### config.mk
export PLATFORM = asap7
export DESIGN_NAME = button_debouncer_flat
export DESIGN_NICKNAME = d
export VERILOG_FILES = /design/src/rtl/button_debouncer_if.sv /design/src/rtl/button_debouncer.sv /design/src/flat_wrapper.sv
export SDC_FILE = /design/constraint.sdc
export NUM_CORES = 1
export LEC_CHECK = 0
export ABC_AREA = 1
export BUFFER_PORTS_ARGS = -buffer_cell BUFx2_ASAP7_75t_R
export CAP_MARGIN = 25
export CORE_UTILIZATION = 40
export CORNER = BC
export DETAILED_ROUTE_END_ITERATION = 12
export PLACE_DENSITY = 0.63
export SYNTH_ARGS = -nofsm -noshare
export SYNTH_HDL_FRONTEND = slang
export SYNTH_SLANG_ARGS = --single-unit
### constraint.sdc
# times in ps, capacitances in fF
create_clock -name clk_i -period 310 [get_ports clk_i]
set_input_delay 15.5 -clock clk_i [delete_from_list [all_inputs] [get_ports clk_i]]
set_output_delay 15.5 -clock clk_i [all_outputs]
set_load 5 [all_outputs]
### src/rtl/button_debouncer_if.sv
// ============================================================================
//  Module      : button_debouncer_if
//  Description : Pad-side and conditioned button signals of button_debouncer.
//  Revision    : 1.0  initial release
// ============================================================================
`default_nettype none

interface button_debouncer_if #(
    parameter int NUM_CH = 7
);
    logic [NUM_CH-1:0] btn_raw_i;
    logic [NUM_CH-1:0] btn_o;
    logic [NUM_CH-1:0] press_o;
    logic [NUM_CH-1:0] release_o;
    logic [NUM_CH-1:0] hold_o;

    modport master (
        output btn_raw_i,
        input  btn_o,
        input  press_o,
        input  release_o,
        input  hold_o
    );

    modport slave (
        input  btn_raw_i,
        output btn_o,
        output press_o,
        output release_o,
        output hold_o
    );
endinterface

`default_nettype wire

### src/rtl/button_debouncer.sv
// ============================================================================
//  Module      : button_debouncer
//  Description : Per-channel synchroniser, polarity fix, debounce filter,
//                press/release pulses and long-press hold flag.
//  Revision    : 1.0  initial release
// ============================================================================
`default_nettype none

module button_debouncer #(
    parameter int                NUM_CH          = 7,
    parameter int                SYNC_STAGES     = 2,
    parameter int                DEBOUNCE_CYCLES = 250000,
    parameter int                HOLD_CYCLES     = 25000000,
    parameter logic [NUM_CH-1:0] INVERT_MASK     = NUM_CH'(1)
) (
    input  logic                clk_i,
    input  logic                rst_ni,
    button_debouncer_if.slave   bus
);

    localparam int DEB_W = (DEBOUNCE_CYCLES > 1) ? $clog2(DEBOUNCE_CYCLES + 1) : 1;
    localparam logic [DEB_W-1:0] DEB_LAST = DEB_W'(DEBOUNCE_CYCLES - 1);

    logic [NUM_CH-1:0] btn_vec;
    logic [NUM_CH-1:0] press_vec;
    logic [NUM_CH-1:0] release_vec;
    logic [NUM_CH-1:0] hold_vec;

    generate
        for (genvar i = 0; i < NUM_CH; i++) begin : g_ch
            logic [SYNC_STAGES-1:0] sync_q, sync_d;
            logic [DEB_W-1:0]       cnt_q, cnt_d;
            logic                   btn_q, btn_d;
            logic                   press_q, press_d;
            logic                   release_q, release_d;
            logic                   s;

            // Preloading the inactive pad level keeps s at 0 out of reset.
            always_comb begin
                sync_d = {sync_q[SYNC_STAGES-2:0], bus.btn_raw_i[i]};
            end

            always_ff @(posedge clk_i) begin
                if (!rst_ni) begin
                    sync_q <= {SYNC_STAGES{INVERT_MASK[i]}};
                end else begin
                    sync_q <= sync_d;
                end
            end

            assign s = sync_q[SYNC_STAGES-1] ^ INVERT_MASK[i];

            always_comb begin
                cnt_d     = cnt_q;
                btn_d     = btn_q;
                press_d   = 1'b0;
                release_d = 1'b0;
                if (s == btn_q) begin
                    cnt_d = '0;
                end else if (cnt_q == DEB_LAST) begin
                    btn_d     = s;
                    cnt_d     = '0;
                    press_d   = s;
                    release_d = ~s;
                end else begin
                    cnt_d = cnt_q + 1'b1;
                end
            end

            always_ff @(posedge clk_i) begin
                if (!rst_ni) begin
                    cnt_q     <= '0;
                    btn_q     <= 1'b0;
                    press_q   <= 1'b0;
                    release_q <= 1'b0;
                end else begin
                    cnt_q     <= cnt_d;
                    btn_q     <= btn_d;
                    press_q   <= press_d;
                    release_q <= release_d;
                end
            end

            if (HOLD_CYCLES > 0) begin : g_hold
                localparam int HOLD_W = (HOLD_CYCLES > 1) ? $clog2(HOLD_CYCLES + 1) : 1;
                localparam logic [HOLD_W-1:0] HOLD_MAX = HOLD_W'(HOLD_CYCLES);

                logic [HOLD_W-1:0] hcnt_q, hcnt_d;
                logic              hold_q, hold_d;

                // Counting only once btn_q is already high places the flag
                // exactly HOLD_CYCLES after the press pulse; clearing on btn_d
                // drops it together with the release pulse.
                always_comb begin
                    hcnt_d = hcnt_q;
                    if (!btn_d) begin
                        hcnt_d = '0;
                    end else if (btn_q && (hcnt_q != HOLD_MAX)) begin
                        hcnt_d = hcnt_q + 1'b1;
                    end
                    hold_d = (hcnt_d == HOLD_MAX);
                end

                always_ff @(posedge clk_i) begin
                    if (!rst_ni) begin
                        hcnt_q <= '0;
                        hold_q <= 1'b0;
                    end else begin
                        hcnt_q <= hcnt_d;
                        hold_q <= hold_d;
                    end
                end

                assign hold_vec[i] = hold_q;
            end else begin : g_no_hold
                assign hold_vec[i] = 1'b0;
            end

            assign btn_vec[i]     = btn_q;
            assign press_vec[i]   = press_q;
            assign release_vec[i] = release_q;
        end
    endgenerate

    assign bus.btn_o     = btn_vec;
    assign bus.press_o   = press_vec;
    assign bus.release_o = release_vec;
    assign bus.hold_o    = hold_vec;

endmodule

`default_nettype wire
### src/flat_wrapper.sv
// flat-port wrapper written by rule: the top's interface ports become plain ports
module button_debouncer_flat 
#(
    parameter int                NUM_CH          = 7,
    parameter int                SYNC_STAGES     = 2,
    parameter int                DEBOUNCE_CYCLES = 250000,
    parameter int                HOLD_CYCLES     = 25000000,
    parameter logic [NUM_CH-1:0] INVERT_MASK     = NUM_CH'(1)
)
  (clk_i, rst_ni, bus_btn_raw_i, bus_btn_o, bus_press_o, bus_release_o, bus_hold_o);
  button_debouncer_if #(.NUM_CH(NUM_CH)) bus_i ();
  input  logic clk_i;
  input  logic rst_ni;
  input wire logic [$bits(bus_i.btn_raw_i)-1:0] bus_btn_raw_i;
  output wire logic [$bits(bus_i.btn_o)-1:0] bus_btn_o;
  output wire logic [$bits(bus_i.press_o)-1:0] bus_press_o;
  output wire logic [$bits(bus_i.release_o)-1:0] bus_release_o;
  output wire logic [$bits(bus_i.hold_o)-1:0] bus_hold_o;
  assign bus_i.btn_raw_i = bus_btn_raw_i;
  assign bus_btn_o = bus_i.btn_o;
  assign bus_press_o = bus_i.press_o;
  assign bus_release_o = bus_i.release_o;
  assign bus_hold_o = bus_i.hold_o;
  button_debouncer #(.NUM_CH(NUM_CH), .SYNC_STAGES(SYNC_STAGES), .DEBOUNCE_CYCLES(DEBOUNCE_CYCLES), .HOLD_CYCLES(HOLD_CYCLES), .INVERT_MASK(INVERT_MASK)) u_core (.clk_i(clk_i), .rst_ni(rst_ni), .bus(bus_i));
endmodule
==> reports/qor.yml, run 1 <==
r2r_slack_ps: 26
fin_area_sq_um: 317
hold_class: "in2reg"
port_buffers: 36
worstMarginPinSlew_ps: 106
grt_overflow: 0
critPathLaunchType: "register"
p_per_area_mw_per_mm2: 9580
synthDominantCellAreaShare: 0.333
drtIter0Drc: 238
fmax_mhz: 3520
worstPathRequired_ps: 374
htreeDepth: 1
r2r-end: "u_core.g_ch[4].g_hold.hold_q"
clk_path_buf_depth: 3
start_util: 0.403
grt_pass1_vias: 18200
cts_tree: "done"
outcome: "complete, no violations"
min_to: "u_core.g_ch[2].g_hold.hcnt_q[20]"
cp_max_fo: 12
place_inst: 2770
fin_crit_sh: 0.915
cts_hold_buf: 32
synth.largest_area_cell: "DFFHQNx1"
whs_ps: 4.35
period_needed_ps: 284
final_cell_count_no_fill: 2836
ys_ff_latch: 343
nNetsFinal: 2579
core_area_sq_um: 745
relSlewSlack: 0.668
cts.clk_slew.worst_paths_ps: 15
synth_async_sr_flop_share: 0
diodes: 0
die_w_um: 29.4
cp_data_arrival_time_ps: 348
grt_first_pass_wirelength_um: 8320
via_per_inst: 6.65
worstReg2RegStart: "u_core.g_ch[4].g_hold.hcnt_q[19]"
die_area_sq_um: 864
wl_per_cell_um: 1.77
synth_cells: 2535
timing.critical_path.to_type: "register"
remaining_drc_errors: 0
reg2reg_depth: 11
p_switching_uw: 632
avgSynthCellArea_sq_um: 0.118
yosys_warnings: 1
synthTopCellsByCount: "NOR2x1 (391), NAND2x1 (366), INVx1 (355)"
clock_sinks: 343
area_growth_pct: 5.46
totalPowerFinal_uw: 3030
skew_ps: 7.49
setup_tns_ps: 0
p_int_uw: 2400
syn_area_sq_um: 300
grt_setup_unrepaired: "no"
syn_nets: 2544
post-cts-setup-buffer-count: 0
post-dp-hpwl_um: 3830
die_h_um: 29.4
ant_nets: 0
cts_root_buf: "BUFx8"
hold_start: "rst_ni"
cts.repair.resized: 0
rows: 101
path_class: "reg2reg"
ir_worst_vdd_mv: 7.24
synthFlopType: "DFFHQNx1"
setup_viol: 0
num_io_pins: 37
cts_made_buffers: 19
power_frac_comb: 0.016
synth_area_leaders: "DFFHQNx1 (33%), NOR2x1 (11%), NAND2x1 (11%), AND3x1 (6.0%), INVx1 (5.2%)"
p_sw_frac: 0.208
hold_depth: 4
wirelength_um: 5030
hold_viol_final: 0
grtUsageTotal: 0.0699
drive_gt1_frac: 0.181
gp_congestion: 0.569
pwr-share-clk: 0.432
ys_types: 41
final-max-slew-violation-count: 0
dpl_cell_area_sq_um: 306
leakage_uw: 0.191
drt_pass1_iterations: 4
cap_violations: 0
grt_max_degree: 36
vias: 18857
synth.yosys.seq_area_share: 0.333
synth_most_common_cell: "NOR2x1"
p_seq_frac: 0.552
clk_latency_ps: 69
[cell usage in the layout, fill, tap and decap left out, types with 5 or more instances in the layout]
master / synthesis / final
NOR2x1: 391 / 391
NAND2x1: 366 / 366
INVx1: 355 / 354
DFFHQNx1: 343 / 343
AND3x1: 205 / 205
AND2x2: 154 / 154
OAI21x1: 96 / 96
AOI21x1: 85 / 85
NAND3x1: 84 / 84
AO21x1: 74 / 74
BUFx2: 59 / 72
XOR2x2: 51 / 51
AND4x1: 46 / 46
NOR3x1: 38 / 38
OA21x2: 33 / 33
NOR2x2: 27 / 27
OR4x1: 21 / 21
BUFx3: 11 / 21
NAND2x2: 19 / 19
BUFx16f: 0 / 16
INVx2: 12 / 13
OR2x2: 10 / 10
XNOR2x2: 9 / 9
OR3x1: 5 / 5
AND3x2: 5 / 5
BUFx12: 0 / 5
[sequential cells by signal (all words and copies together) (netlist names)]
signal                     count
u_core.g_ch.g_hold.hcnt_q    175
u_core.g_ch.cnt_q            126
u_core.g_ch.sync_q            14
u_core.g_ch.btn_q              7
u_core.g_ch.g_hold.hold_q      7
u_core.g_ch.press_q            7
u_core.g_ch.release_q          7
[critical path, stage by stage (launching register included)]
cell and delay (ps):
DFFHQNx1 49, NOR2x1 22, NAND2x1 24, NOR3x1 19, AOI21x1 51, NAND2x1 26, XOR2x2 32, NOR2x1 10
NAND2x1 9, NOR2x1 10, NAND3x1 13, NOR2x1 8
[metrics by stage]
step / util / setup slack [ps]
after global placement: 0.411 / 30.7
final: 0.425 / 26.2
after global routing: 0.425 / 16.5
after floorplan: - / 56.0
after detailed placement: 0.411 / 27.1
after CTS: 0.425 / 27.5
[logic make-up after synthesis]
family          synth area share
simple gates               0.453
buf+inv                   0.0760
flops                      0.333
compound gates             0.105
xor+xnor                  0.0326
[power groups by stage]
stage          Sequential [uW]  Clock, uW  Combinational, uW
3_3_place_gp              1730          0               40.8
5_1_grt                   1670       1380               51.6
2_1_floorplan             1730          0               32.8
3_5_place_dp              1730          0               40.9
6_report                  1670       1310               48.6
4_1_cts                   1680       1340               49.7
[layout make-up]
type | count | area [sq um]
well taps | 253 | 7.38
fillers | 3622 | 429
flip-flops and latches | 343 | 100
clock inverters | 2 | 0.219
repair buffers | 91 | 7.09
inverters | 371 | 16.6
multi-input cells | 1744 | 177
clock buffers | 32 | 7.90
[per-layer routing]
layer	up-vias	GRT usage	wire, um
M2	10281	0.166	2150
M7	-	0	0
M5	0	0.00882	66
M6	0	0	0
M4	62	0.00959	235
M3	483	0.152	2570
M1	8031	-	-
[worst max-delay path by stage]
stage	from	end	slack (ps)	cells after the start
3_5_place_dp	u_core.g_ch[4].g_hold.hcnt_q[19]	u_core.g_ch[4].g_hold.hold_q	27	11
5_1_grt	u_core.g_ch[4].g_hold.hcnt_q[19]	u_core.g_ch[4].g_hold.hold_q	16	11
4_1_cts	u_core.g_ch[4].g_hold.hcnt_q[19]	u_core.g_ch[4].g_hold.hold_q	28	11
2_1_floorplan	u_core.g_ch[6].g_hold.hcnt_q[18]	u_core.g_ch[6].g_hold.hold_q	56	13
3_3_place_gp	u_core.g_ch[4].g_hold.hcnt_q[19]	u_core.g_ch[4].g_hold.hold_q	31	11
6_report	u_core.g_ch[4].g_hold.hcnt_q[19]	u_core.g_ch[4].g_hold.hold_q	26	11
Note: power is estimated with default switching activity, not from simulation.
==> run 2, diff against run 1 <==
--- a/config.mk
+++ b/config.mk
@@ -5,7 +5,7 @@
 export SDC_FILE = /design/constraint.sdc
 export NUM_CORES = 1
 export LEC_CHECK = 0
-export ABC_AREA = 1
+export ABC_AREA = 0
 export BUFFER_PORTS_ARGS = -buffer_cell BUFx2_ASAP7_75t_R
 export CAP_MARGIN = 25
 export CORE_UTILIZATION = 40
==> reports/qor.yml, run 2 <==
drtIter0Drc: 319  # +34%
setup_viol: 0  # unchanged
die_area_sq_um: 686  # -21%
yosys_warnings: 1  # unchanged
layout_common_cells: "DFFHQNx1 (342), AND3x1 (248), NAND2x1 (161)"
cts_tree: "done"
leakage_uw: 0.167  # -13%
num_io_pins: 37  # unchanged
wl_per_cell_um: 1.85  # +4.3%
ys_ff_latch: 343  # unchanged
grt_setup_unrepaired: "no"
ant_nets: 0  # unchanged
grt_overflow: 0  # unchanged
cts.repair.resized: 0  # unchanged
period_needed_ps: 291  # +7.58 ps
cts.clk_slew.worst_paths_ps: 18  # +3 ps
drt_pass1_iterations: 4  # unchanged
reg_top3: "u_core.g_ch.g_hold.hcnt_q x175, u_core.g_ch.cnt_q x126, u_core.g_ch.sync_q x14"
synth.yosys.seq_area_share: 0.427  # +0.0940
synthDominantCellAreaShare: 0.427  # +0.0940
largest_reg_flops: 175  # unchanged
outcome: "complete, no violations"
die_w_um: 26.2  # -11%
skew_ps: 7.96  # +0.475 ps
synthFlopType: "DFFHQNx1"
synth_cells: 1764  # -30%
core_area_sq_um: 580  # -22%
avgSynthCellArea_sq_um: 0.133  # +12%
htreeDepth: 1  # unchanged
port_buffers: 36  # unchanged
grtUsageTotal: 0.0666  # -0.00335
critPathLaunchType: "register"
via_per_inst: 7.27  # +9.3%
synth_area_leaders: "DFFHQNx1 (43%), AND3x1 (9.3%), NAND2x1 (6.0%), XOR2x2 (4.7%), OR3x1 (4.5%)"
cts_made_buffers: 19  # unchanged
cap_violations: 0  # unchanged
die_h_um: 26.2  # -11%
setup_tns_ps: 0  # unchanged
timing.critical_path.to_type: "register"
synthTopCellsByCount: "DFFHQNx1 (343), AND3x1 (248), NAND2x1 (161)"
worstReg2RegStart: "u_core.g_ch[2].cnt_q[4]"
cp_data_arrival_time_ps: 355  # +7 ps
worstMarginPinSlew_ps: 78.4  # -27.8 ps
cp-startpoint: "u_core.g_ch[2].cnt_q[4]"
ir_worst_vdd_mv: 4.36  # -40%
final-max-slew-violation-count: 0  # unchanged
cp_max_fo: 4  # -8
r2r_slack_ps: 19  # -8 ps
clk_latency_ps: 71  # +2 ps
r2r-end: "u_core.g_ch[2].cnt_q[17]"
cts_root_buf: "BUFx8"
fin_ws_ps: 18.6  # -7.58 ps
fmax_mhz: 3430  # -2.6%
remaining_drc_errors: 0  # unchanged
clk_path_buf_depth: 3  # unchanged
grt_pass1_vias: 14165  # -22%
diodes: 0  # unchanged
nNetsFinal: 1869  # -28%
wirelength_um: 3790  # -25%
syn_nets: 1773  # -30%
top_register: "u_core.g_ch.g_hold.hcnt_q"
synth.largest_area_cell: "DFFHQNx1"
fill_cells: 2744  # -24%
syn_area_sq_um: 234  # -22%
fin_crit_sh: 0.940  # +0.0244
grt_max_degree: 27  # -25%
final_util: 0.440  # +0.0150
hold_class: "in2reg"
relSlewSlack: 0.755  # +0.0867
reg2reg_depth: 8  # -3
gp_congestion: 0.545  # -4.2%
drive_gt1_frac: 0.272  # +0.0910
post-dp-hpwl_um: 2730  # -29%
path_class: "reg2reg"
synth_async_sr_flop_share: 0  # unchanged
vias: 14911  # -21%
worstPathRequired_ps: 374  # about the same
critPathCapture: "u_core.g_ch[2].cnt_q[17]"
start_util: 0.404  # +0.000778
final_common_cell: "DFFHQNx1"
dp_slack_ps: 16.3  # -10.8 ps
ys_types: 39  # -4.9%
grt_first_pass_wirelength_um: 6350  # -24%
rows: 89  # -12%
area_growth_pct: 8.97
p_per_area_mw_per_mm2: 12300  # +28%
synth_most_common_cell: "DFFHQNx1"
clock_sinks: 343  # unchanged
hold_viol_final: 0  # unchanged
run 2: changes by cell type in the layout (fill, tap and decap cells not counted), sizes merged, moves of 33 or more:
cell,previous run,this run
AND2,157,93
AND3,212,249
AO21,74,26
AOI21,85,8
BUF,123,186
INV,373,135
NAND2,385,161
NAND3,87,5
NOR2,418,63
NOR3,40,4
OR2,11,73
OR3,5,127
OR5,2,35
run 2: cells by family after synthesis:
family,after synthesis,share of synthesized area
xor+xnor,104,0.0713
fa+ha+maj,2,0.00112
flops,343,0.427
compound gates,143,0.0708
simple gates,960,0.379
buf+inv,212,0.0507
run 2: critical path: stages, from the launching register on:
cell and delay [ps]:
DFFHQNx1 43, OR5x1 37, OR5x1 42, OR3x1 31, OR3x1 31, OR3x1 32
OR3x1 27, XOR2x2 26, AND2x2 14
run 2: area by class of cell:
class	count	area, sq um	share of cell area
multi-input cells	1209	122	0.479
flip-flops and latches	343	100	0.392
repair buffers	157	12.8	0.0504
clock buffers	29	8.62	0.0338
inverters	130	5.69	0.0223
well taps	178	5.19	0.0203
clock inverters	5	0.510	0.00200
run 2: stage by stage:
| stage | std cells | power [uW] | area [sq um] | hold slack, ps |
|---|---|---|---|---|
| final | 2051 | 3130 | 255 | 5.25 |
| after global routing | 2051 | 3200 | 255 | 2.50 |
| after CTS | 2051 | 3160 | 255 | 1.05 |
| after detailed placement | 1984 | 1760 | 244 | 29.4 |
| after global placement | 1984 | 1760 | 244 | 29.4 |
| after floorplan | 1764 | 1760 | 234 | 17.7 |
run 2: what timing repair did:
item	4_1_cts	5_1_grt
hold buffers	33	0
setup endpoints to repair	0	0
hold endpoints to repair	20	0
setup buffers	0	0
run 2: power by group:
group / internal, uW / switching, uW
clock network: 807 / 612
logic: 19.5 / 23.0
registers: 1670 / 3.28
run 2: how the worst min path moves through the flow:
stage | startpoint | slack (ps) | cells after the start | end
3_5_place_dp | bus_btn_raw_i[1] | 29 | 2 | u_core.g_ch[1].sync_q[0]
5_1_grt | bus_btn_raw_i[3] | 2 | 6 | u_core.g_ch[3].sync_q[0]
4_1_cts | bus_btn_raw_i[6] | 1 | 6 | u_core.g_ch[6].sync_q[0]
2_1_floorplan | bus_btn_raw_i[1] | 18 | 1 | u_core.g_ch[1].sync_q[0]
6_report | bus_btn_raw_i[0] | 5 | 6 | u_core.g_ch[0].sync_q[0]
3_3_place_gp | bus_btn_raw_i[2] | 29 | 2 | u_core.g_ch[2].sync_q[0]
run 2: per-layer routing:
layer / vias up / global-route usage / wire length, um
M7: - / 0 / 0
M6: 0 / 0 / 0
M2: 8169 / 0.160 / 1650
M1: 6271 / - / -
M3: 410 / 0.141 / 1900
M5: 0 / 0.0105 / 79
M4: 61 / 0.0108 / 162
==> run 3, diff against run 2 <==
==> constraint.sdc (replaced) <==
# times in ps, capacitances in fF
create_clock -name clk_i -period 312 [get_ports clk_i]
set_input_delay 15.6 -clock clk_i [delete_from_list [all_inputs] [get_ports clk_i]]
set_output_delay 15.6 -clock clk_i [all_outputs]
set_load 5 [all_outputs]
==> reports/qor.yml, run 3 (synthesis results as in run 2) <==
fin_crit_sh: 0.957  # +0.0170
vias: 14791  # -0.80%
reg_top3: "u_core.g_ch.g_hold.hcnt_q x175, u_core.g_ch.cnt_q x126, u_core.g_ch.sync_q x14"
r2r_slack_ps: 13  # -5 ps
final-max-slew-violation-count: 0  # unchanged
cts_made_buffers: 19  # unchanged
clock_sinks: 343  # unchanged
clk_latency_ps: 71  # about the same
grt_pass1_vias: 14219  # +0.38%
pwr-share-clk: 0.422  # -0.031
via_per_inst: 7.23  # -0.51%
power_frac_comb: 0.014  # about the same
die_area_sq_um: 686  # unchanged
fmax_mhz: 3350  # -2.4%
port_buffers: 36  # unchanged
fin_area_sq_um: 253  # -0.74%
remaining_drc_errors: 0  # unchanged
cts_tree: "done"
final_common_cell: "DFFHQNx1"
wl_per_cell_um: 1.86  # +0.74%
hold_class: "in2reg"
rows: 89  # unchanged
drtIter0Drc: 282  # -12%
post-dp-hpwl_um: 2730  # +0.21%
nNetsFinal: 1864  # -0.27%
p_per_area_mw_per_mm2: 11700  # -5.2%
setup_tns_ps: 0  # unchanged
ir_worst_vdd_mv: 5.32  # +22%
cap_violations: 0  # unchanged
path_class: "reg2reg"
top_register: "u_core.g_ch.g_hold.hcnt_q"
gp_congestion: 0.545  # about the same
slowest_delay_ps: 42  # about the same
worstPathRequired_ps: 375  # about the same
grt_setup_unrepaired: "no"
core_area_sq_um: 580  # unchanged
grt_max_degree: 33  # +22%
num_io_pins: 37  # unchanged
p_int_uw: 2340  # -6.3%
dpl_cell_area_sq_um: 243  # -0.14%
leakage_uw: 0.165  # -1.3%
area_growth_pct: 8.17
totalPowerFinal_uw: 2950  # -5.8%
grt_overflow: 0  # unchanged
layout_common_cells: "DFFHQNx1 (342), AND3x1 (248), NAND2x1 (161)"
wirelength_um: 3810  # +0.45%
cp_data_arrival_time_ps: 361  # +6 ps
drt_pass1_iterations: 4  # unchanged
min_to: "u_core.g_ch[2].sync_q[0]"
hold_viol_final: 0  # unchanged
drive_gt1_frac: 0.269  # -0.00234
die_h_um: 26.2  # unchanged
crit_chain: "OR5x1 > OR4x1 > OR4x2 > OR3x1 > OR3x1 > XOR2x2 > AND2x2 > AND5x1"
cpMaxStageDelayCell: "DFFHQNx1"
place_inst: 1980  # -0.20%
die_w_um: 26.2  # unchanged
critPathLaunchType: "register"
diodes: 0  # unchanged
ant_nets: 0  # unchanged
p_sw_frac: 0.207  # +0.00368
r2r-end: "u_core.g_ch[3].g_hold.hold_q"
hold_depth: 6  # unchanged
fill_cells: 2747  # +0.11%
cts_root_buf: "BUFx8"
hold_start: "bus_btn_raw_i[2]"
skew_ps: 8.65  # +0.686 ps
setup_viol: 0  # unchanged
clk_path_buf_depth: 3  # unchanged
outcome: "complete, no violations"
relSlewSlack: 0.577  # -0.178
reg2reg_depth: 8  # unchanged
p_seq_frac: 0.564  # +0.030
largest_reg_flops: 175  # unchanged
grt_first_pass_wirelength_um: 6380  # +0.49%
final_cell_count_no_fill: 2045  # -0.29%
cp_common_cell: "OR3x1"
p_switching_uw: 612  # -4.2%
timing.critical_path.to_type: "register"
worstMarginPinSlew_ps: 135  # +57.1 ps
grtUsageTotal: 0.0669  # +0.000304
period_needed_ps: 299  # +7.17 ps
start_util: 0.404  # unchanged
cts.clk_slew.worst_paths_ps: 14  # -4 ps
htreeDepth: 1  # unchanged
worstReg2RegStart: "u_core.g_ch[3].g_hold.hcnt_q[4]"
cp_max_fo: 6  # +2
[run 3: changes by cell type in the layout (fill, tap and decap cells not counted), sizes merged]
cell	previous run	this run
INV	135	133
BUF	186	182
[run 3: worst max-delay path by stage]
stage                                                from                      endpoint  slack [ps]  depth (start not counted)
after global placement    u_core.g_ch[3].g_hold.hcnt_q[4]  u_core.g_ch[3].g_hold.hold_q          14                          8
after global routing      u_core.g_ch[3].g_hold.hcnt_q[4]  u_core.g_ch[3].g_hold.hold_q           9                          8
final                     u_core.g_ch[3].g_hold.hcnt_q[4]  u_core.g_ch[3].g_hold.hold_q          13                          8
after floorplan           u_core.g_ch[0].g_hold.hcnt_q[0]  u_core.g_ch[0].g_hold.hold_q          -8                         10
after detailed placement  u_core.g_ch[3].g_hold.hcnt_q[4]  u_core.g_ch[3].g_hold.hold_q          12                          8
after CTS                 u_core.g_ch[3].g_hold.hcnt_q[4]  u_core.g_ch[3].g_hold.hold_q          15                          8
[run 3: layout make-up]
class                   instances  area [sq um]  area share
clock buffers                  30          7.35      0.0290
multi-input cells            1209           122       0.483
flip-flops and latches        343           100       0.395
clock inverters                 3         0.321     0.00127
well taps                     178          5.19      0.0205
inverters                     130          5.69      0.0225
repair buffers                152          12.4      0.0491
[run 3: metal layers]
| metal | vias to the layer above | track usage | routed length [um] |
|---|---|---|---|
| M7 | - | 0 | 0 |
| M6 | 0 | 0 | 0 |
| M5 | 0 | 0.00992 | 72 |
| M4 | 51 | 0.0120 | 168 |
| M3 | 376 | 0.142 | 1920 |
| M2 | 8104 | 0.159 | 1650 |
| M1 | 6260 | - | - |
[run 3: power groups by stage]
stage / logic (uW) / registers (uW) / clock network (uW)
final: 41.5 / 1660 / 1250
after global routing: 43.8 / 1660 / 1320
after CTS: 42.1 / 1660 / 1270
after detailed placement: 33.3 / 1720 / 0
after global placement: 33.2 / 1720 / 0
after floorplan: 25.5 / 1720 / 0
[run 3: stage by stage]
stage / hold slack, ps / util / setup WS (ps)
after floorplan: 17.8 / - / -7.81
after detailed placement: 29.5 / 0.419 / 12.5
after global routing: 0.917 / 0.437 / 8.90
after CTS: 0.929 / 0.437 / 15.1
final: 6.46 / 0.437 / 13.5
after global placement: 29.4 / 0.419 / 13.9
[run 3: worst max-delay path: cells and delay by family, from the launching register on]
kind / cells / cell delay, ps
xor gates and xnor gates: 1 / 28
and+or+nand+nor: 7 / 219
DFF: 1 / 42
[run 3: what timing repair did]
| item | CTS | global route |
|---|---|---|
| hold endpoints to repair | 25 | 0 |
| setup buffers | 0 | 0 |
| setup endpoints to repair | 0 | 0 |
| hold buffers | 32 | 0 |
| gates resized for setup | 0 | 0 |
